===== src/rtl/cacheline_adaptor.sv =====
// cacheline_adaptor: turns one 256-bit cache-line fill or writeback into a
// burst of 64-bit beats on the physical-memory port. Only one line
// transaction is in flight at a time.
//
// Optional build macro: CACHELINE_ADAPTOR_TIMEOUT_EN
//   defined   -> a per-beat idle watchdog sets a sticky timeout_err after
//                TIMEOUT cycles without pmem_resp while a burst is active.
//   undefined -> no watchdog logic; timeout_err is tied low.

module cacheline_adaptor #(
    parameter int unsigned LINE_W  = 256,
    parameter int unsigned BURST_W = 64,
    parameter int unsigned TIMEOUT = 1024
) (
    input  logic               clk,
    input  logic               rst,
    input  logic               line_read,
    input  logic               line_write,
    input  logic [31:0]        line_addr,
    input  logic [LINE_W-1:0]  line_wdata,
    output logic [LINE_W-1:0]  line_rdata,
    output logic               line_resp,
    output logic               pmem_read,
    output logic               pmem_write,
    output logic [31:0]        pmem_address,
    output logic [BURST_W-1:0] pmem_wdata,
    input  logic [BURST_W-1:0] pmem_rdata,
    input  logic               pmem_resp,
    output logic               timeout_err
);

    localparam int unsigned BEATS  = LINE_W / BURST_W;
    localparam int unsigned CNT_W  = (BEATS > 1) ? $clog2(BEATS) : 1;
    localparam int unsigned OFF_W  = 5;

    typedef enum logic [1:0] {
        IDLE  = 2'd0,
        READ  = 2'd1,
        WRITE = 2'd2,
        DONE  = 2'd3
    } state_t;

    state_t              state_q, state_d;
    logic [CNT_W-1:0]    cnt_q, cnt_d;
    logic [CNT_W-1:0]    cnt_nxt;
    logic                last_beat;
    logic [31:0]         addr_q, addr_d;
    logic [LINE_W-1:0]   wbuf_q, wbuf_d;
    logic [LINE_W-1:0]   rbuf_q, rbuf_d;
    logic                rd_q, rd_d;
    logic                wr_q, wr_d;
    logic [BURST_W-1:0]  wdata_q, wdata_d;
    logic                resp_q, resp_d;

    // Byte offset within the line is never used; the burst is line-aligned.
    logic unused_addr_bits;
    assign unused_addr_bits = ^line_addr[OFF_W-1:0];

    assign cnt_nxt   = cnt_q + CNT_W'(1);
    assign last_beat = (cnt_q == CNT_W'(BEATS - 1));

    // Next-state and next-output decode.
    always_comb begin
        state_d = state_q;
        cnt_d   = cnt_q;
        addr_d  = addr_q;
        wbuf_d  = wbuf_q;
        rbuf_d  = rbuf_q;
        rd_d    = 1'b0;
        wr_d    = 1'b0;
        wdata_d = wdata_q;
        resp_d  = 1'b0;

        unique case (state_q)
            IDLE: begin
                // Read has priority when both requests are raised together.
                if (line_read) begin
                    addr_d  = {line_addr[31:OFF_W], OFF_W'(0)};
                    cnt_d   = '0;
                    rd_d    = 1'b1;
                    state_d = READ;
                end else if (line_write) begin
                    addr_d  = {line_addr[31:OFF_W], OFF_W'(0)};
                    wbuf_d  = line_wdata;
                    cnt_d   = '0;
                    wr_d    = 1'b1;
                    wdata_d = line_wdata[BURST_W-1:0];
                    state_d = WRITE;
                end
            end

            READ: begin
                rd_d = 1'b1;
                if (pmem_resp) begin
                    rbuf_d[int'(cnt_q)*BURST_W +: BURST_W] = pmem_rdata;
                    if (last_beat) begin
                        rd_d    = 1'b0;
                        resp_d  = 1'b1;
                        state_d = DONE;
                    end else begin
                        cnt_d = cnt_nxt;
                    end
                end
            end

            WRITE: begin
                wr_d = 1'b1;
                if (pmem_resp) begin
                    if (last_beat) begin
                        wr_d    = 1'b0;
                        wdata_d = '0;
                        resp_d  = 1'b1;
                        state_d = DONE;
                    end else begin
                        cnt_d   = cnt_nxt;
                        wdata_d = wbuf_q[int'(cnt_nxt)*BURST_W +: BURST_W];
                    end
                end
            end

            DONE: begin
                state_d = IDLE;
            end

            default: begin
                state_d = IDLE;
            end
        endcase
    end

    // State, buffers and registered outputs; reset drops every output at once.
    always_ff @(posedge clk or posedge rst) begin
        if (rst) begin
            state_q <= IDLE;
            cnt_q   <= '0;
            addr_q  <= '0;
            wbuf_q  <= '0;
            rbuf_q  <= '0;
            rd_q    <= 1'b0;
            wr_q    <= 1'b0;
            wdata_q <= '0;
            resp_q  <= 1'b0;
        end else begin
            state_q <= state_d;
            cnt_q   <= cnt_d;
            addr_q  <= addr_d;
            wbuf_q  <= wbuf_d;
            rbuf_q  <= rbuf_d;
            rd_q    <= rd_d;
            wr_q    <= wr_d;
            wdata_q <= wdata_d;
            resp_q  <= resp_d;
        end
    end

    assign line_rdata   = rbuf_q;
    assign line_resp    = resp_q;
    assign pmem_read    = rd_q;
    assign pmem_write   = wr_q;
    assign pmem_address = addr_q;
    assign pmem_wdata   = wdata_q;

`ifdef CACHELINE_ADAPTOR_TIMEOUT_EN
    localparam int unsigned IDLE_W = $clog2(TIMEOUT + 1);

    logic [IDLE_W-1:0] idle_q;
    logic              err_q;
    logic              busy;

    assign busy = (state_q == READ) || (state_q == WRITE);

    // Per-beat idle watchdog; saturates at TIMEOUT, error is sticky until reset.
    always_ff @(posedge clk or posedge rst) begin
        if (rst) begin
            idle_q <= '0;
            err_q  <= 1'b0;
        end else if (busy && !pmem_resp) begin
            if (idle_q != IDLE_W'(TIMEOUT)) begin
                idle_q <= idle_q + IDLE_W'(1);
            end
            if (idle_q == IDLE_W'(TIMEOUT - 1)) begin
                err_q <= 1'b1;
            end
        end else begin
            idle_q <= '0;
        end
    end

    assign timeout_err = err_q;
`else
    // No watchdog in this build; the limit only matters when it is enabled.
    assign timeout_err = 1'b0 & (TIMEOUT != 0);
`endif

endmodule


===== config.mk =====
export PLATFORM = ihp-sg13g2
export DESIGN_NAME = cacheline_adaptor
export DESIGN_NICKNAME = d
export VERILOG_FILES = /design/src/rtl/cacheline_adaptor.sv
export SDC_FILE = /design/constraint.sdc
export NUM_CORES = 1
export LEC_CHECK = 0
export ABC_AREA = 1
export BUFFER_PORTS_ARGS = -buffer_cell sg13g2_buf_2
export CORE_MARGIN = 22
export CORE_UTILIZATION = 54
export DETAILED_ROUTE_END_ITERATION = 10
export MAX_ROUTING_LAYER = Metal4
export PLACE_DENSITY = 0.82
export SYNTH_ARGS = -nofsm -noshare
export SYNTH_HDL_FRONTEND = slang
export SYNTH_SLANG_ARGS = --single-unit

===== constraint.sdc =====
create_clock -name clk -period 14.44 [get_ports clk]
set_input_delay 1.444 -clock clk [delete_from_list [all_inputs] [get_ports clk]]
set_output_delay 1.444 -clock clk [all_outputs]
set_load 0.1 [all_outputs]

**After elaboration in Yosys (flattened, before gate mapping)**

Index checks and enable logic that the tools add are counted.

- Input bits: 357
- Output and inout port bits: 356
- Flip-flop bits (word level): 615

- Reduce and logical (&&, ||, !) cells: 11
- Add/sub/neg operators: 2
- Equal/unequal tests: 11
- Shift-type cells: 3
- Bitwise logic cells: 1
- Multiplexer cells: 28

Operator list:

| operator | number |
|---|---|
| 256-bit bitwise mux | 1 |
| 64-bit 2-to-1 mux | 4 |
| 64-bit by 34-bit variable shift with 256-bit output (first input constant) | 1 |
| 256-bit by 9-bit indexed part select with 64-bit output | 1 |
| 64-bit by 34-bit indexed part select with 256-bit output | 1 |
| 64-bit case mux with 2 select lines | 1 |
| 32-bit 2-to-1 mux | 2 |
| 8-bit negator with 34-bit output | 1 |
| 2-bit 2-to-1 mux | 8 |
| 1-bit 2-to-1 mux | 8 |
| 2-bit != test (second input constant) | 4 |
| 4-bit AND reduction | 2 |
| 2-bit equality test (second input constant) | 3 |
| 2-bit case mux with 3 select lines | 1 |
| 3-bit AND reduction | 2 |
| 2-bit nonzero test | 3 |
| 2-bit by 1-bit != test with 1-bit output (second input constant) | 2 |
| 1-bit case mux with 2 select lines | 2 |
| 2-bit case mux with 2 select lines | 1 |
| 2-bit AND reduction | 2 |
| 3-bit != test (second input constant) | 1 |
| 2-bit by 1-bit adder with 2-bit output (second input constant) | 1 |
| 2-bit by 1-bit equality test with 1-bit output (second input constant) | 1 |
| 2-bit logical NOT | 1 |
| other kinds (2) | 2 |

**Longest topological paths before layout**

Gate-level depths: netlist (run 1).

- Depth in word-level cells: 5
- Gate-level depth with buffers: 10
- Depth with buffers taken out: 7

**Least setup slack after synthesis (run 1)**

Ideal clock, no wire load.

- Path type: input port to flip-flop
- Start point: in pmem_resp
- End point: reg rbuf_q[134] (netlist: line_rdata[134])
- Arrival: 2081 ps
- Stages on the path: 7
- Library setup time: 123 ps
- Slack: 12236 ps
- Required time: 14317 ps
- Cells stage by stage: buf_2 > nand2_2 > nor3_2 > buf_16 > buf_16 > nor2_2 > a21oi_2

- Longest elaborated chain between the ends: 1

RTL lines:

| element | RTL line | text |
|---|---|---|
| start, declared | 28 | `input logic pmem_resp,` |
| 2-bit AND reduction (no line) | - |  |
| end signal, assigned | 148 | `rbuf_q <= rbuf_d;` |
| end, declared | 49 | `logic [LINE_W-1:0] rbuf_q, rbuf_d;` |

Every way passes these cells.
A chain may end at the register's enable or synchronous reset.

==> report_table.html, run 1 <==
<table>
<tr><th>Metric</th><th>Value</th></tr>
<tr><th colspan="2">Outcome</th></tr>
<tr><td>Outcome</td><td>complete, but fails checks</td></tr>
<tr><td>Violated checks</td><td>fanout limit</td></tr>
<tr><th colspan="2">Timing</th></tr>
<tr><td>Max transition margin</td><td>75.5%</td></tr>
<tr><td>Worst-margin pin slew</td><td>0.615 ns</td></tr>
<tr><td>Final period util</td><td>25.3%</td></tr>
<tr><td>Worst setup skew after layout</td><td>0.0381 ns</td></tr>
<tr><td>Final slew viol count</td><td>0</td></tr>
<tr><td>Worst hold margin</td><td>0.286 ns</td></tr>
<tr><td>Setup TNS after final layout</td><td>0 ns</td></tr>
<tr><td>Setup violators final</td><td>0</td></tr>
<tr><td>Setup repair after global routing missed its margin</td><td>no</td></tr>
<tr><td>Hold violation total from the final report</td><td>0</td></tr>
<tr><td>Time the final worst path needs with I/O delays and setup</td><td>3.66 ns</td></tr>
<tr><td>Peak clock frequency supported by timing</td><td>0.273 GHz</td></tr>
<tr><td>Final WS setup</td><td>10.78 ns</td></tr>
<tr><td>Pins over their fanout limit</td><td>1</td></tr>
<tr><th colspan="2">Critical path</th></tr>
<tr><td>Category of the critical setup timing path</td><td>in -&gt; async</td></tr>
<tr><td>Data arrival, critical path</td><td>3.82 ns</td></tr>
<tr><td>Startpoint type of the worst setup path</td><td>primary input</td></tr>
<tr><td>Library cell appearing most often on the critical path</td><td>buf_1</td></tr>
<tr><td>Cell depth of the worst flop-to-flop path</td><td>10</td></tr>
<tr><td>Largest fanout on the critical path</td><td>8</td></tr>
<tr><td>Ordered cell list for the critical path</td><td>buf_2 &gt; inv_1 &gt; buf_1 &gt; buf_1 &gt; buf_1 &gt; buf_1 &gt; buf_1 &gt; buf_1 &gt; buf_1 &gt; buf_1 &gt; buf_1</td></tr>
<tr><td>Required time of the worst setup path</td><td>14.60 ns</td></tr>
<tr><td>Crit path max-delay cell type</td><td>buf_1</td></tr>
<tr><td>Nature of the critical path endpoint</td><td>asynchronous set/reset pin</td></tr>
<tr><td>Max incr delay on CP</td><td>0.27 ns</td></tr>
<tr><th colspan="2">Clocking</th></tr>
<tr><td>Clock tree from TritonCTS</td><td>built</td></tr>
<tr><td>Cts repair resizes</td><td>0</td></tr>
<tr><td>Buffers from clock root to sink, at most</td><td>3</td></tr>
<tr><td>Clock transition at the registers of the reported paths</td><td>0.03 ns</td></tr>
<tr><td>Later-pin clock latency in the skew report</td><td>0.36 ns</td></tr>
<tr><td>Inserted Clock Buffers</td><td>94</td></tr>
<tr><td>H-tree Lvls</td><td>4</td></tr>
<tr><td>Number of buffers inserted by post-CTS setup repair</td><td>0</td></tr>
<tr><td>CTS Hold Bufs</td><td>0</td></tr>
<tr><td>Clock root buffer</td><td>buf_16</td></tr>
<tr><td>Clk sink count</td><td>609</td></tr>
<tr><th colspan="2">Final layout</th></tr>
<tr><td>Area delta synth-&gt;final</td><td>20.1%</td></tr>
<tr><td>Final core occ</td><td>65.7%</td></tr>
<tr><td>Fraction of final layout cells sized beyond drive strength 1</td><td>26.4%</td></tr>
<tr><td>Number of nets at the end of the flow</td><td>3856</td></tr>
<tr><td>Post-route insts no fill</td><td>3502</td></tr>
<tr><td># diodes</td><td>0</td></tr>
<tr><th colspan="2">Yosys</th></tr>
<tr><td>Top_reg_cell synth</td><td>dfrbpq_1</td></tr>
<tr><td>Netlist area before placement</td><td>50500 um^2</td></tr>
<tr><td>Sequential element share of the synthesized area</td><td>59.1%</td></tr>
<tr><td>Count of mapped cells out of synthesis</td><td>2539</td></tr>
<tr><td>Number of synthesis warnings</td><td>1</td></tr>
<tr><td>Most frequent cell after synthesis</td><td>dfrbpq_1</td></tr>
<tr><td>FF+latch count, synth</td><td>609</td></tr>
<tr><td>Post-synthesis cell type with the largest combined area</td><td>dfrbpq_1</td></tr>
<tr><td>Cell types with the largest area share after synthesis</td><td>dfrbpq_1, mux2_1, nand2_1, nand3_1, nor2_1</td></tr>
<tr><td>Number of unique standard cell types used by synthesis</td><td>24</td></tr>
<tr><td>Synthesized area per cell</td><td>19.9 um^2</td></tr>
<tr><td>Portion of synthesized cell area occupied by the leading cell type</td><td>59.1%</td></tr>
<tr><td>Most frequent cells after synthesis</td><td>dfrbpq_1, nand2_1, mux2_1, nand3_1, nor2_1</td></tr>
<tr><th colspan="2">Detailed routing</th></tr>
<tr><td>Routed vias</td><td>22400</td></tr>
<tr><td>Post-detailed-route count of antenna-violating nets</td><td>0</td></tr>
<tr><td>DR vias/cell</td><td>6.39</td></tr>
<tr><td>Residual DRC</td><td>0</td></tr>
<tr><td>Average wire per cell in the routed design</td><td>37.4 um</td></tr>
<tr><td>TritonRoute pass-1 iters</td><td>5</td></tr>
<tr><td>Routed wire length</td><td>131000 um</td></tr>
<tr><td>Number of violations reported at the end of detailed-routing iteration 0</td><td>1702</td></tr>
<tr><th colspan="2">GRT</th></tr>
<tr><td>Maximum number of pins on one net before global-route repair</td><td>17</td></tr>
<tr><td>Vias in the first global route</td><td>22900</td></tr>
<tr><td>Initial antenna violation count</td><td>0</td></tr>
<tr><td>Global-route wire length before repair</td><td>187000 um</td></tr>
<tr><td>Global-route usage over all layers</td><td>18.7%</td></tr>
<tr><td>Gr ovfl total</td><td>0</td></tr>
<tr><th colspan="2">Die</th></tr>
<tr><td>Tap cell instance count</td><td>0</td></tr>
<tr><td>Io pins</td><td>713</td></tr>
<tr><td>Die Area</td><td>122000 um^2</td></tr>
<tr><td>Die extent in x</td><td>350 um</td></tr>
<tr><td>Core ar.</td><td>92300 um^2</td></tr>
<tr><td>Effective utilization at floorplan</td><td>54.7%</td></tr>
<tr><td>Die Y-Extent</td><td>350 um</td></tr>
<tr><td>FP Rows</td><td>80</td></tr>
<tr><th colspan="2">Placement</th></tr>
<tr><td>Total of buffers placed on input and output ports</td><td>701</td></tr>
<tr><td>Half-perimeter wire length of the detailed placement result</td><td>105000 um</td></tr>
<tr><td>Placed cell count</td><td>3403</td></tr>
<tr><td>Post-placement setup slack</td><td>10.46 ns</td></tr>
<tr><td>Placer's final routability congestion estimate</td><td>0.812</td></tr>
<tr><th colspan="2">Hold path</th></tr>
<tr><td>Tightest Hold Check Type</td><td>reg -&gt; reg</td></tr>
<tr><td>Hold Path Stages</td><td>2</td></tr>
<tr><th colspan="2">Pwr</th></tr>
<tr><td>Highest ir drop seen on vdd</td><td>2.97 mV</td></tr>
<tr><td>Leakage power figure</td><td>2490 nW</td></tr>
<tr><td>Power Dens Cells</td><td>139 nW/um^2</td></tr>
<tr><th colspan="2">Run</th></tr>
<tr><td>Max-cap violations</td><td>0</td></tr>
</table>
[flip-flops by register name, summed over array words and instances, names as in the netlist]
register / flops
line_rdata: 256
pmem_address: 27
pmem_wdata: 64
cnt_q: 2
state_q: 2
pmem_read: 1
line_resp: 1
pmem_write: 1
wbuf_q: 255
[metal layers]
metal / wire length (um) / vias up / global-route usage [%]
Metal5: 0 / - / -
Metal4: 7750 / 0 / 1.38
Metal3: 54700 / 823 / 20.2
Metal2: 68500 / 10700 / 34.0
Metal1: - / 10800 / -
[layout by cell type (no fill, tap or decap), types with 5 or more instances in the layout]
| master | n |
|---|---|
| buf_2 | 701 |
| nand3_1 | 261 |
| tielo | 6 |
| nand2_2 | 5 |
| o21ai_1 | 130 |
| a21oi_1 | 75 |
| mux2_1 | 282 |
| nand2_1 | 400 |
| nor2_2 | 62 |
| nor2b_1 | 129 |
| dfrbpq_1 | 609 |
| nor2_1 | 202 |
| inv_1 | 72 |
| buf_1 | 345 |
| nand2b_1 | 64 |
| buf_16 | 98 |
| a21oi_2 | 56 |
[critical path, delay by kind of cell]
kind | cells | cell delay, ns
buf+inv | 11 | 2.37
[kinds of logic (layout without fill, tap and decap cells)]
kind of cell           Yosys count  count (layout)  share of synthesized area [%]
AO/OA/AOI/OAI                  261             261                           5.29
buffers and inverters          259            1217                           7.09
XOR/XNOR                         1               1                         0.0288
multiplexers                   282             282                           10.1
other                            1               6                         0.0144
AND/OR/NAND/NOR               1126            1126                           18.3
flip-flops                     609             609                           59.1
[report_power, final]
group | switching (mW) | internal (mW) | total, mW
Sequential | 0.314 | 3.38 | 3.69
Clock | 0.500 | 0.985 | 1.49
Combinational | 2.38 | 0.871 | 3.26
Total | 3.20 | 5.24 | 8.44
[through the flow]
stage / total power [mW] / cell area (um^2)
2_1_floorplan: 6.30 / 50500
3_3_place_gp: 6.84 / 56200
3_5_place_dp: 6.93 / 56200
4_1_cts: 8.44 / 60600
5_1_grt: 8.72 / 60600
6_report: 8.44 / 60600
[final timing paths]
check	from	end	slack [ns]
worst min-delay path	pmem_wdata[62]$_DFFE_PP0P_	pmem_wdata[62]$_DFFE_PP0P_	0.29
worst max-delay path	rst	line_rdata[159]$_DFFE_PP0P_	10.78
worst max register to register	state_q[1]$_DFFE_PP0P_	wbuf_q[141]$_DFFE_PP0P_	12.01
worst min register to register	pmem_wdata[62]$_DFFE_PP0P_	pmem_wdata[62]$_DFFE_PP0P_	0.29
max in group clk	line_read	wbuf_q[141]$_DFFE_PP0P_	11.23
min in group asynchronous	rst	pmem_address[28]$_DFFE_PP0P_	1.39
[area by class of cell]
| cell class | count | area (um^2) |
|---|---|---|
| inverter | 72 | 397 |
| timing repair buffer | 1046 | 8860 |
| sequential | 609 | 29800 |
| clock inverter | 1 | 5.44 |
| fill | 4128 | 31700 |
| multi-input combinational | 1670 | 17100 |
| clock buffer | 98 | 4450 |
| tie | 6 | 43.5 |
Note: power is estimated with default switching activity, not from simulation.
==> run 2: changes to the inputs <==
--- a/config.mk
+++ b/config.mk
@@ -8,10 +8,10 @@
 export ABC_AREA = 1
 export BUFFER_PORTS_ARGS = -buffer_cell sg13g2_buf_2
 export CORE_MARGIN = 22
-export CORE_UTILIZATION = 54
+export CORE_UTILIZATION = 49
 export DETAILED_ROUTE_END_ITERATION = 10
 export MAX_ROUTING_LAYER = Metal4
-export PLACE_DENSITY = 0.82
+export PLACE_DENSITY = 0.78
 export SYNTH_ARGS = -nofsm -noshare
 export SYNTH_HDL_FRONTEND = slang
 export SYNTH_SLANG_ARGS = --single-unit
==> constraint.sdc (replaced) <==
create_clock -name clk -period 3.2 [get_ports clk]
set_input_delay 0.32 -clock clk [delete_from_list [all_inputs] [get_ports clk]]
set_output_delay 0.32 -clock clk [all_outputs]
set_load 0.1 [all_outputs]
==> report_table.html, run 2 (synthesis gave the netlist of run 1 again) <==
<table>
<tr><th>Metric</th><th>Value</th></tr>
<tr><th colspan="2">GRT</th></tr>
<tr><td>Gr ovfl total</td><td>0 (unchanged)</td></tr>
<tr><td>Maximum number of pins on one net before global-route repair</td><td>17 (unchanged)</td></tr>
<tr><td>Vias in the first global route</td><td>22100 (was 22900)</td></tr>
<tr><td>Global-route wire length before repair</td><td>178000 um (was 187000 um)</td></tr>
<tr><td>Initial antenna violation count</td><td>0 (unchanged)</td></tr>
<tr><td>Global-route usage over all layers</td><td>16.4% (was 18.7%)</td></tr>
<tr><th colspan="2">Clocking</th></tr>
<tr><td>Number of buffers inserted by post-CTS setup repair</td><td>0 (unchanged)</td></tr>
<tr><td>Clk sink count</td><td>609 (unchanged)</td></tr>
<tr><td>Cts repair resizes</td><td>0 (unchanged)</td></tr>
<tr><td>Clock root buffer</td><td>buf_16 (unchanged)</td></tr>
<tr><td>Clock transition at the registers of the reported paths</td><td>0.03 ns (about the same)</td></tr>
<tr><td>Buffers from clock root to sink, at most</td><td>3 (unchanged)</td></tr>
<tr><td>H-tree Lvls</td><td>4 (unchanged)</td></tr>
<tr><td>Later-pin clock latency in the skew report</td><td>0.34 ns (was 0.36 ns)</td></tr>
<tr><td>CTS Hold Bufs</td><td>0 (unchanged)</td></tr>
<tr><td>Clock tree from TritonCTS</td><td>built (unchanged)</td></tr>
<tr><td>Inserted Clock Buffers</td><td>94 (unchanged)</td></tr>
<tr><th colspan="2">Placement</th></tr>
<tr><td>Total of buffers placed on input and output ports</td><td>701 (unchanged)</td></tr>
<tr><td>Placer's final routability congestion estimate</td><td>0.777 (was 0.812)</td></tr>
<tr><td>Half-perimeter wire length of the detailed placement result</td><td>101000 um (was 105000 um)</td></tr>
<tr><td>Dpl cell area</td><td>56300 um^2 (was 56200 um^2)</td></tr>
<tr><th colspan="2">Final layout</th></tr>
<tr><td># diodes</td><td>0 (unchanged)</td></tr>
<tr><td>Most common cell after layout, fill and taps aside</td><td>buf_2 (unchanged)</td></tr>
<tr><td>Number of nets at the end of the flow</td><td>3865 (was 3856)</td></tr>
<tr><td>Post-Layout Inst Area</td><td>60800 um^2 (was 60600 um^2)</td></tr>
<tr><td>Most used cells in the layout excluding fill and tap cells</td><td>buf_2, dfrbpq_1, nand2_1 (unchanged)</td></tr>
<tr><td>Flip-flop count of the largest register, all copies and words added</td><td>256 (unchanged)</td></tr>
<tr><td>Fraction of final layout cells sized beyond drive strength 1</td><td>26.7% (was 26.4%)</td></tr>
<tr><td>Final core occ</td><td>59.7% (was 65.7%)</td></tr>
<tr><td>Area delta synth-&gt;final</td><td>20.4% (was 20.1%)</td></tr>
<tr><td>Filler instances</td><td>5072 (was 4128)</td></tr>
<tr><th colspan="2">Critical path</th></tr>
<tr><td>Nature of the critical path endpoint</td><td>flip-flop (was asynchronous set/reset pin)</td></tr>
<tr><td>Category of the critical setup timing path</td><td>reg -&gt; reg (was in -&gt; async)</td></tr>
<tr><td>Largest fanout on the critical path</td><td>8 (unchanged)</td></tr>
<tr><td>Required time of the worst setup path</td><td>3.41 ns (was 14.60 ns)</td></tr>
<tr><td>Launch point of the worst reg-to-reg path</td><td>cnt_q[1]$_DFFE_PP0P_ (was state_q[1]$_DFFE_PP0P_)</td></tr>
<tr><td>Max incr delay on CP</td><td>0.21 ns (was 0.27 ns)</td></tr>
<tr><td>Data arrival, critical path</td><td>2.24 ns (was 3.82 ns)</td></tr>
<tr><td>Worst Setup SP</td><td>cnt_q[1]$_DFFE_PP0P_ (was rst)</td></tr>
<tr><td>Ordered cell list for the critical path</td><td>buf_1 &gt; buf_1 &gt; buf_1 &gt; buf_1 &gt; buf_1 &gt; buf_1 &gt; buf_1 &gt; nand3_1 &gt; nand2_1 &gt; nor2_1 &gt; nor2b_1 &gt; nor2_1 &gt; nor2b_1 (was buf_2 &gt; inv_1 &gt; buf_1 &gt; buf_1 &gt; buf_1 &gt; buf_1 &gt; buf_1 &gt; buf_1 &gt; buf_1 &gt; buf_1 &gt; buf_1)</td></tr>
<tr><td>Startpoint type of the worst setup path</td><td>flip-flop (was primary input)</td></tr>
<tr><td>Top Family by Delay on Critical Path</td><td>buffers and inverters (unchanged)</td></tr>
<tr><td>Library cell appearing most often on the critical path</td><td>buf_1 (unchanged)</td></tr>
<tr><td>Crit path max-delay cell type</td><td>dfrbpq_1 (was buf_1)</td></tr>
<tr><td>Number of buffer and inverter instances along the worst setup path</td><td>7 (was 11)</td></tr>
<tr><th colspan="2">Timing</th></tr>
<tr><td>Hold violation total from the final report</td><td>0 (unchanged)</td></tr>
<tr><td>Setup repair after global routing missed its margin</td><td>no (unchanged)</td></tr>
<tr><td>Pins over their fanout limit</td><td>1 (unchanged)</td></tr>
<tr><td>Max transition margin</td><td>77.3% (was 75.5%)</td></tr>
<tr><td>Setup violators final</td><td>0 (unchanged)</td></tr>
<tr><td>Final slew viol count</td><td>0 (unchanged)</td></tr>
<tr><td>Peak clock frequency supported by timing</td><td>0.495 GHz</td></tr>
<tr><td>Worst-margin pin slew</td><td>0.568 ns (was 0.615 ns)</td></tr>
<tr><td>Setup TNS after final layout</td><td>0 ns (unchanged)</td></tr>
<tr><td>Worst hold margin</td><td>0.172 ns (was 0.286 ns)</td></tr>
<tr><td>Final period util</td><td>63.2%</td></tr>
<tr><td>Worst setup skew after layout</td><td>0.00809 ns (was 0.0381 ns)</td></tr>
<tr><td>Time the final worst path needs with I/O delays and setup</td><td>2.02 ns</td></tr>
<tr><th colspan="2">Detailed routing</th></tr>
<tr><td>Routed wire length</td><td>125000 um (was 131000 um)</td></tr>
<tr><td>TritonRoute pass-1 iters</td><td>4 (was 5)</td></tr>
<tr><td>Post-detailed-route count of antenna-violating nets</td><td>0 (unchanged)</td></tr>
<tr><td>Residual DRC</td><td>0 (unchanged)</td></tr>
<tr><td>DR vias/cell</td><td>6.16 (was 6.39)</td></tr>
<tr><td>Average wire per cell in the routed design</td><td>35.7 um (was 37.4 um)</td></tr>
<tr><td>Number of violations reported at the end of detailed-routing iteration 0</td><td>1214 (was 1702)</td></tr>
<tr><td>Routed vias</td><td>21600 (was 22400)</td></tr>
<tr><th colspan="2">Die</th></tr>
<tr><td>Tap cell instance count</td><td>0 (unchanged)</td></tr>
<tr><td>Die extent in x</td><td>365 um (was 350 um)</td></tr>
<tr><td>FP Rows</td><td>84 (was 80)</td></tr>
<tr><td>Io pins</td><td>713 (unchanged)</td></tr>
<tr><td>Core ar.</td><td>102000 um^2 (was 92300 um^2)</td></tr>
<tr><td>Die Area</td><td>133000 um^2 (was 122000 um^2)</td></tr>
<tr><td>Effective utilization at floorplan</td><td>49.6% (was 54.7%)</td></tr>
<tr><td>Die Y-Extent</td><td>365 um (was 350 um)</td></tr>
<tr><th colspan="2">Outcome</th></tr>
<tr><td>Outcome</td><td>complete, but fails checks (unchanged)</td></tr>
<tr><td>Violated checks</td><td>fanout limit (unchanged)</td></tr>
<tr><th colspan="2">Hold path</th></tr>
<tr><td>Tightest Hold Check Type</td><td>in -&gt; reg (was reg -&gt; reg)</td></tr>
<tr><td>Worst Hold Launch</td><td>line_wdata[121] (was pmem_wdata[62]$_DFFE_PP0P_)</td></tr>
<tr><th colspan="2">Run</th></tr>
<tr><td>Max-cap violations</td><td>0 (unchanged)</td></tr>
<tr><th colspan="2">Pwr</th></tr>
<tr><td>Highest ir drop seen on vdd</td><td>9.55 mV (was 2.97 mV)</td></tr>
<tr><td>Leakage power figure</td><td>3040 nW (was 2490 nW)</td></tr>
<tr><td>Power Dens Cells</td><td>624 nW/um^2 (was 139 nW/um^2)</td></tr>
</table>
## run 2: layout make-up
class	instances	area, um^2	share of cell area [%]
repair buffers	1055	8960	14.8
flip-flops and latches	609	29800	49.1
multi-input cells	1670	17100	28.1
inverters	72	403	0.663
clock buffers	98	4450	7.32
tie cells	6	43.5	0.0717
clock inverters	1	5.44	0.00896
## run 2: worst paths after layout
path | end | slack, ns | cells past startpoint
worst max-delay path | pmem_wdata[60]$_DFFE_PP0P_ | 1.18 | 13
max in group asynchronous | wbuf_q[71]$_DFFE_PP0P_ | 1.92 | 6
worst min-delay path | wbuf_q[121]$_DFFE_PP0P_ | 0.17 | 2
min in group asynchronous | pmem_address[18]$_DFFE_PP0P_ | 0.27 | 2
worst max register to register | pmem_wdata[60]$_DFFE_PP0P_ | 1.18 | 13
worst min register to register | line_rdata[51]$_DFFE_PP0P_ | 0.29 | 2
## run 2: power breakdown
group,switching (mW),internal (mW),total [mW]
clock,2.27,4.45,6.72
sequential,1.31,15.2,16.6
combinational,10.7,3.95,14.6
## run 2: stage by stage
step / power (mW) / worst slack, ns / instances
finish: 37.9 / 1.18 / 3511
global placement: 30.9 / 1.20 / 3412
detailed placement: 31.2 / 1.19 / 3412
floorplan: 28.1 / 0.0699 / 2544
CTS: 37.9 / 1.16 / 3511
global route: 39.2 / 0.971 / 3511
## run 2: worst register-to-register path, stage delays in order, from the launching register on
cell and delay (ns):
dfrbpq_1 0.21, buf_1 0.20, buf_1 0.17, buf_1 0.18
buf_1 0.18, buf_1 0.19, buf_1 0.21, buf_1 0.20
nand3_1 0.11, nand2_1 0.06, nor2_1 0.04, nor2b_1 0.06
nor2_1 0.04, nor2b_1 0.05
## run 2: routing by layer
metal   routed length [um]  part of all wire, %  global-route usage (%)
Metal2               67200                   54                    30.1
Metal5                   0                    0                       -
Metal3               53500                   43                    18.2
Metal4                4860                  3.9                   0.447
==> run 3: changes to the inputs <==
--- a/config.mk
+++ b/config.mk
@@ -8,10 +8,10 @@
 export ABC_AREA = 1
 export BUFFER_PORTS_ARGS = -buffer_cell sg13g2_buf_2
 export CORE_MARGIN = 22
-export CORE_UTILIZATION = 49
+export CORE_UTILIZATION = 54
 export DETAILED_ROUTE_END_ITERATION = 10
 export MAX_ROUTING_LAYER = Metal4
-export PLACE_DENSITY = 0.78
+export PLACE_DENSITY = 0.82
 export SYNTH_ARGS = -nofsm -noshare
 export SYNTH_HDL_FRONTEND = slang
 export SYNTH_SLANG_ARGS = --single-unit
==> constraint.sdc (replaced) <==
create_clock -name clk -period 2 [get_ports clk]
set_input_delay 0.2 -clock clk [delete_from_list [all_inputs] [get_ports clk]]
set_output_delay 0.2 -clock clk [all_outputs]
set_load 0.1 [all_outputs]
==> report_table.html, run 3 (synthesis gave the netlist of run 1 again) <==
<table>
<tr><th>Metric</th><th>Value</th></tr>
<tr><th colspan="2">Hold path</th></tr>
<tr><td>Tightest Hold Check Type</td><td>in -&gt; reg (unchanged)</td></tr>
<tr><th colspan="2">Critical path</th></tr>
<tr><td>Slack of the worst reg-to-reg path</td><td>0.22 ns (was 1.18 ns)</td></tr>
<tr><td>Nature of the critical path endpoint</td><td>flip-flop (unchanged)</td></tr>
<tr><td>Category of the critical setup timing path</td><td>reg -&gt; reg (unchanged)</td></tr>
<tr><td>Startpoint type of the worst setup path</td><td>flip-flop (unchanged)</td></tr>
<tr><td>Required time of the worst setup path</td><td>2.20 ns (was 3.41 ns)</td></tr>
<tr><td>Largest fanout on the critical path</td><td>8 (unchanged)</td></tr>
<tr><td>Data arrival, critical path</td><td>1.97 ns (was 2.24 ns)</td></tr>
<tr><th colspan="2">Timing</th></tr>
<tr><td>Final slew viol count</td><td>0 (unchanged)</td></tr>
<tr><td>Max transition margin</td><td>80.2% (was 77.3%)</td></tr>
<tr><td>Time the final worst path needs with I/O delays and setup</td><td>1.78 ns (was 2.02 ns)</td></tr>
<tr><td>Pins over their fanout limit</td><td>1 (unchanged)</td></tr>
<tr><td>Setup violators final</td><td>0 (unchanged)</td></tr>
<tr><td>Setup repair after global routing missed its margin</td><td>no (unchanged)</td></tr>
<tr><td>Hold violation total from the final report</td><td>0 (unchanged)</td></tr>
<tr><td>Worst setup skew after layout</td><td>0.0285 ns (was 0.00809 ns)</td></tr>
<tr><td>Worst-margin pin slew</td><td>0.497 ns (was 0.568 ns)</td></tr>
<tr><td>Final period util</td><td>89.0% (was 63.2%)</td></tr>
<tr><td>Setup TNS after final layout</td><td>0 ns (unchanged)</td></tr>
<tr><td>Peak clock frequency supported by timing</td><td>0.562 GHz (was 0.495 GHz)</td></tr>
<tr><th colspan="2">Pwr</th></tr>
<tr><td>Power Dens Cells</td><td>992 nW/um^2 (was 624 nW/um^2)</td></tr>
<tr><td>Leakage power figure</td><td>2460 nW (was 3040 nW)</td></tr>
<tr><td>Highest ir drop seen on vdd</td><td>12.2 mV (was 9.55 mV)</td></tr>
<tr><th colspan="2">Clocking</th></tr>
<tr><td>Clk sink count</td><td>609 (unchanged)</td></tr>
<tr><td>Buffers from clock root to sink, at most</td><td>3 (unchanged)</td></tr>
<tr><td>H-tree Lvls</td><td>4 (unchanged)</td></tr>
<tr><td>Cts repair resizes</td><td>0 (unchanged)</td></tr>
<tr><td>Number of buffers inserted by post-CTS setup repair</td><td>0 (unchanged)</td></tr>
<tr><td>Clock tree from TritonCTS</td><td>built (unchanged)</td></tr>
<tr><td>Later-pin clock latency in the skew report</td><td>0.35 ns (was 0.34 ns)</td></tr>
<tr><td>Inserted Clock Buffers</td><td>94 (unchanged)</td></tr>
<tr><td>Clock root buffer</td><td>buf_16 (unchanged)</td></tr>
<tr><td>Clock transition at the registers of the reported paths</td><td>0.02 ns (was 0.03 ns)</td></tr>
<tr><th colspan="2">Final layout</th></tr>
<tr><td>Number of nets at the end of the flow</td><td>3946 (was 3865)</td></tr>
<tr><td>Area delta synth-&gt;final</td><td>22.8% (was 20.4%)</td></tr>
<tr><td>Flip-flop count of the largest register, all copies and words added</td><td>256 (unchanged)</td></tr>
<tr><td>Fraction of final layout cells sized beyond drive strength 1</td><td>26.9% (was 26.7%)</td></tr>
<tr><td>Final core occ</td><td>67.2% (was 59.7%)</td></tr>
<tr><td>Most common cell after layout, fill and taps aside</td><td>buf_2 (unchanged)</td></tr>
<tr><td>Most used cells in the layout excluding fill and tap cells</td><td>buf_2, dfrbpq_1, nand2_1 (unchanged)</td></tr>
<tr><th colspan="2">Die</th></tr>
<tr><td>Die Y-Extent</td><td>350 um (was 365 um)</td></tr>
<tr><td>Core ar.</td><td>92300 um^2 (was 102000 um^2)</td></tr>
<tr><td>Effective utilization at floorplan</td><td>54.7% (was 49.6%)</td></tr>
<tr><td>FP Rows</td><td>80 (was 84)</td></tr>
<tr><td>Die Area</td><td>122000 um^2 (was 133000 um^2)</td></tr>
<tr><td>Die extent in x</td><td>350 um (was 365 um)</td></tr>
<tr><td>Io pins</td><td>713 (unchanged)</td></tr>
<tr><td>Tap cell instance count</td><td>0 (unchanged)</td></tr>
<tr><th colspan="2">Detailed routing</th></tr>
<tr><td>TritonRoute pass-1 iters</td><td>5 (was 4)</td></tr>
<tr><td>Routed wire length</td><td>140000 um (was 125000 um)</td></tr>
<tr><td>Average wire per cell in the routed design</td><td>38.9 um (was 35.7 um)</td></tr>
<tr><td>Number of violations reported at the end of detailed-routing iteration 0</td><td>2005 (was 1214)</td></tr>
<tr><td>Residual DRC</td><td>0 (unchanged)</td></tr>
<tr><td>Routed vias</td><td>23700 (was 21600)</td></tr>
<tr><td>Post-detailed-route count of antenna-violating nets</td><td>0 (unchanged)</td></tr>
<tr><td>DR vias/cell</td><td>6.60 (was 6.16)</td></tr>
<tr><th colspan="2">GRT</th></tr>
<tr><td>Gr ovfl total</td><td>0 (unchanged)</td></tr>
<tr><td>Initial antenna violation count</td><td>1 (was 0)</td></tr>
<tr><td>Vias in the first global route</td><td>23700 (was 22100)</td></tr>
<tr><td>Global-route usage over all layers</td><td>19.8% (was 16.4%)</td></tr>
<tr><td>Global-route wire length before repair</td><td>198000 um (was 178000 um)</td></tr>
<tr><td>Maximum number of pins on one net before global-route repair</td><td>17 (unchanged)</td></tr>
<tr><th colspan="2">Placement</th></tr>
<tr><td>Total of buffers placed on input and output ports</td><td>701 (unchanged)</td></tr>
<tr><td>Half-perimeter wire length of the detailed placement result</td><td>107000 um (was 101000 um)</td></tr>
<tr><td>Placer's final routability congestion estimate</td><td>0.803 (was 0.777)</td></tr>
<tr><th colspan="2">Outcome</th></tr>
<tr><td>Outcome</td><td>complete, but fails checks (unchanged)</td></tr>
<tr><td>Violated checks</td><td>fanout limit (unchanged)</td></tr>
<tr><th colspan="2">Run</th></tr>
<tr><td>Max-cap violations</td><td>0 (unchanged)</td></tr>
</table>
-- run 3: changes by cell type in the layout (fill, tap and decap cells not counted), sizes merged --
cell,before,now
buf,1153,1184
dlygate4sd3,0,50
antennanp,0,1
-- run 3: through the flow --
stage          power, mW  setup slack, ns  hold slack (ns)  cells  cell area [um^2]
5_1_grt             63.4            0.148         -0.00223   3593             62000
3_5_place_dp        50.2            0.303            0.280   3443             56700
3_3_place_gp        49.6            0.370            0.275   3440             56700
4_1_cts             61.2            0.285          0.00165   3581             61800
6_report            61.5            0.220           0.0598   3593             62000
2_1_floorplan       44.8            0.263            0.299   2544             50500
-- run 3: final timing paths --
kind | from | endpoint | cells after the start
max in group asynchronous | rst | wbuf_q[198]$_DFFE_PP0P_ | 6
min | line_wdata[150] | wbuf_q[150]$_DFFE_PP0P_ | 2
max reg2reg | cnt_q[1]$_DFFE_PP0P_ | pmem_wdata[32]$_DFFE_PP0P_ | 11
min reg2reg | pmem_wdata[62]$_DFFE_PP0P_ | pmem_wdata[62]$_DFFE_PP0P_ | 2
min in group asynchronous | rst | wbuf_q[1]$_DFFE_PP0P_ | 2
max | cnt_q[1]$_DFFE_PP0P_ | pmem_wdata[32]$_DFFE_PP0P_ | 11
-- run 3: power breakdown --
part / switching (mW) / total [mW] / internal, mW
sequential: 2.49 / 26.9 / 24.4
combinational: 17.4 / 23.8 / 6.43
clock: 3.67 / 10.8 / 7.11
total: 23.6 / 61.5 / 37.9
-- run 3: routing by layer --
metal	up-vias	routed length (um)	GRT usage, %
Metal1	11000	-	-
Metal2	11400	71100	35.9
Metal5	-	0	-
Metal4	0	12100	2.59
Metal3	1250	56800	20.7
-- run 3: critical path, stage by stage (launching register included) --
cell,delay [ns]
dfrbpq_1,0.28
buf_1,0.23
buf_2,0.18
buf_1,0.14
buf_1,0.19
buf_1,0.21
nand3_1,0.12
nand2_1,0.06
nor2_1,0.04
nor2b_1,0.07
nor2_1,0.05
nor2b_1,0.08
-- run 3: area by class of cell --
class / instances / area (um^2)
multi-input cells: 1670 / 17100
inverters: 72 / 410
repair buffers: 1136 / 10200
clock buffers: 98 / 4450
fillers: 3905 / 30300
flip-flops and latches: 609 / 29800
clock inverters: 1 / 5.44
diodes: 1 / 5.44
tie cells: 6 / 43.5
-- run 3: timing repair --
action / CTS / global route
hold buffers: 39 / 11
endpoints found under the setup margin: 0 / 0
endpoints found under the hold margin: 39 / 12
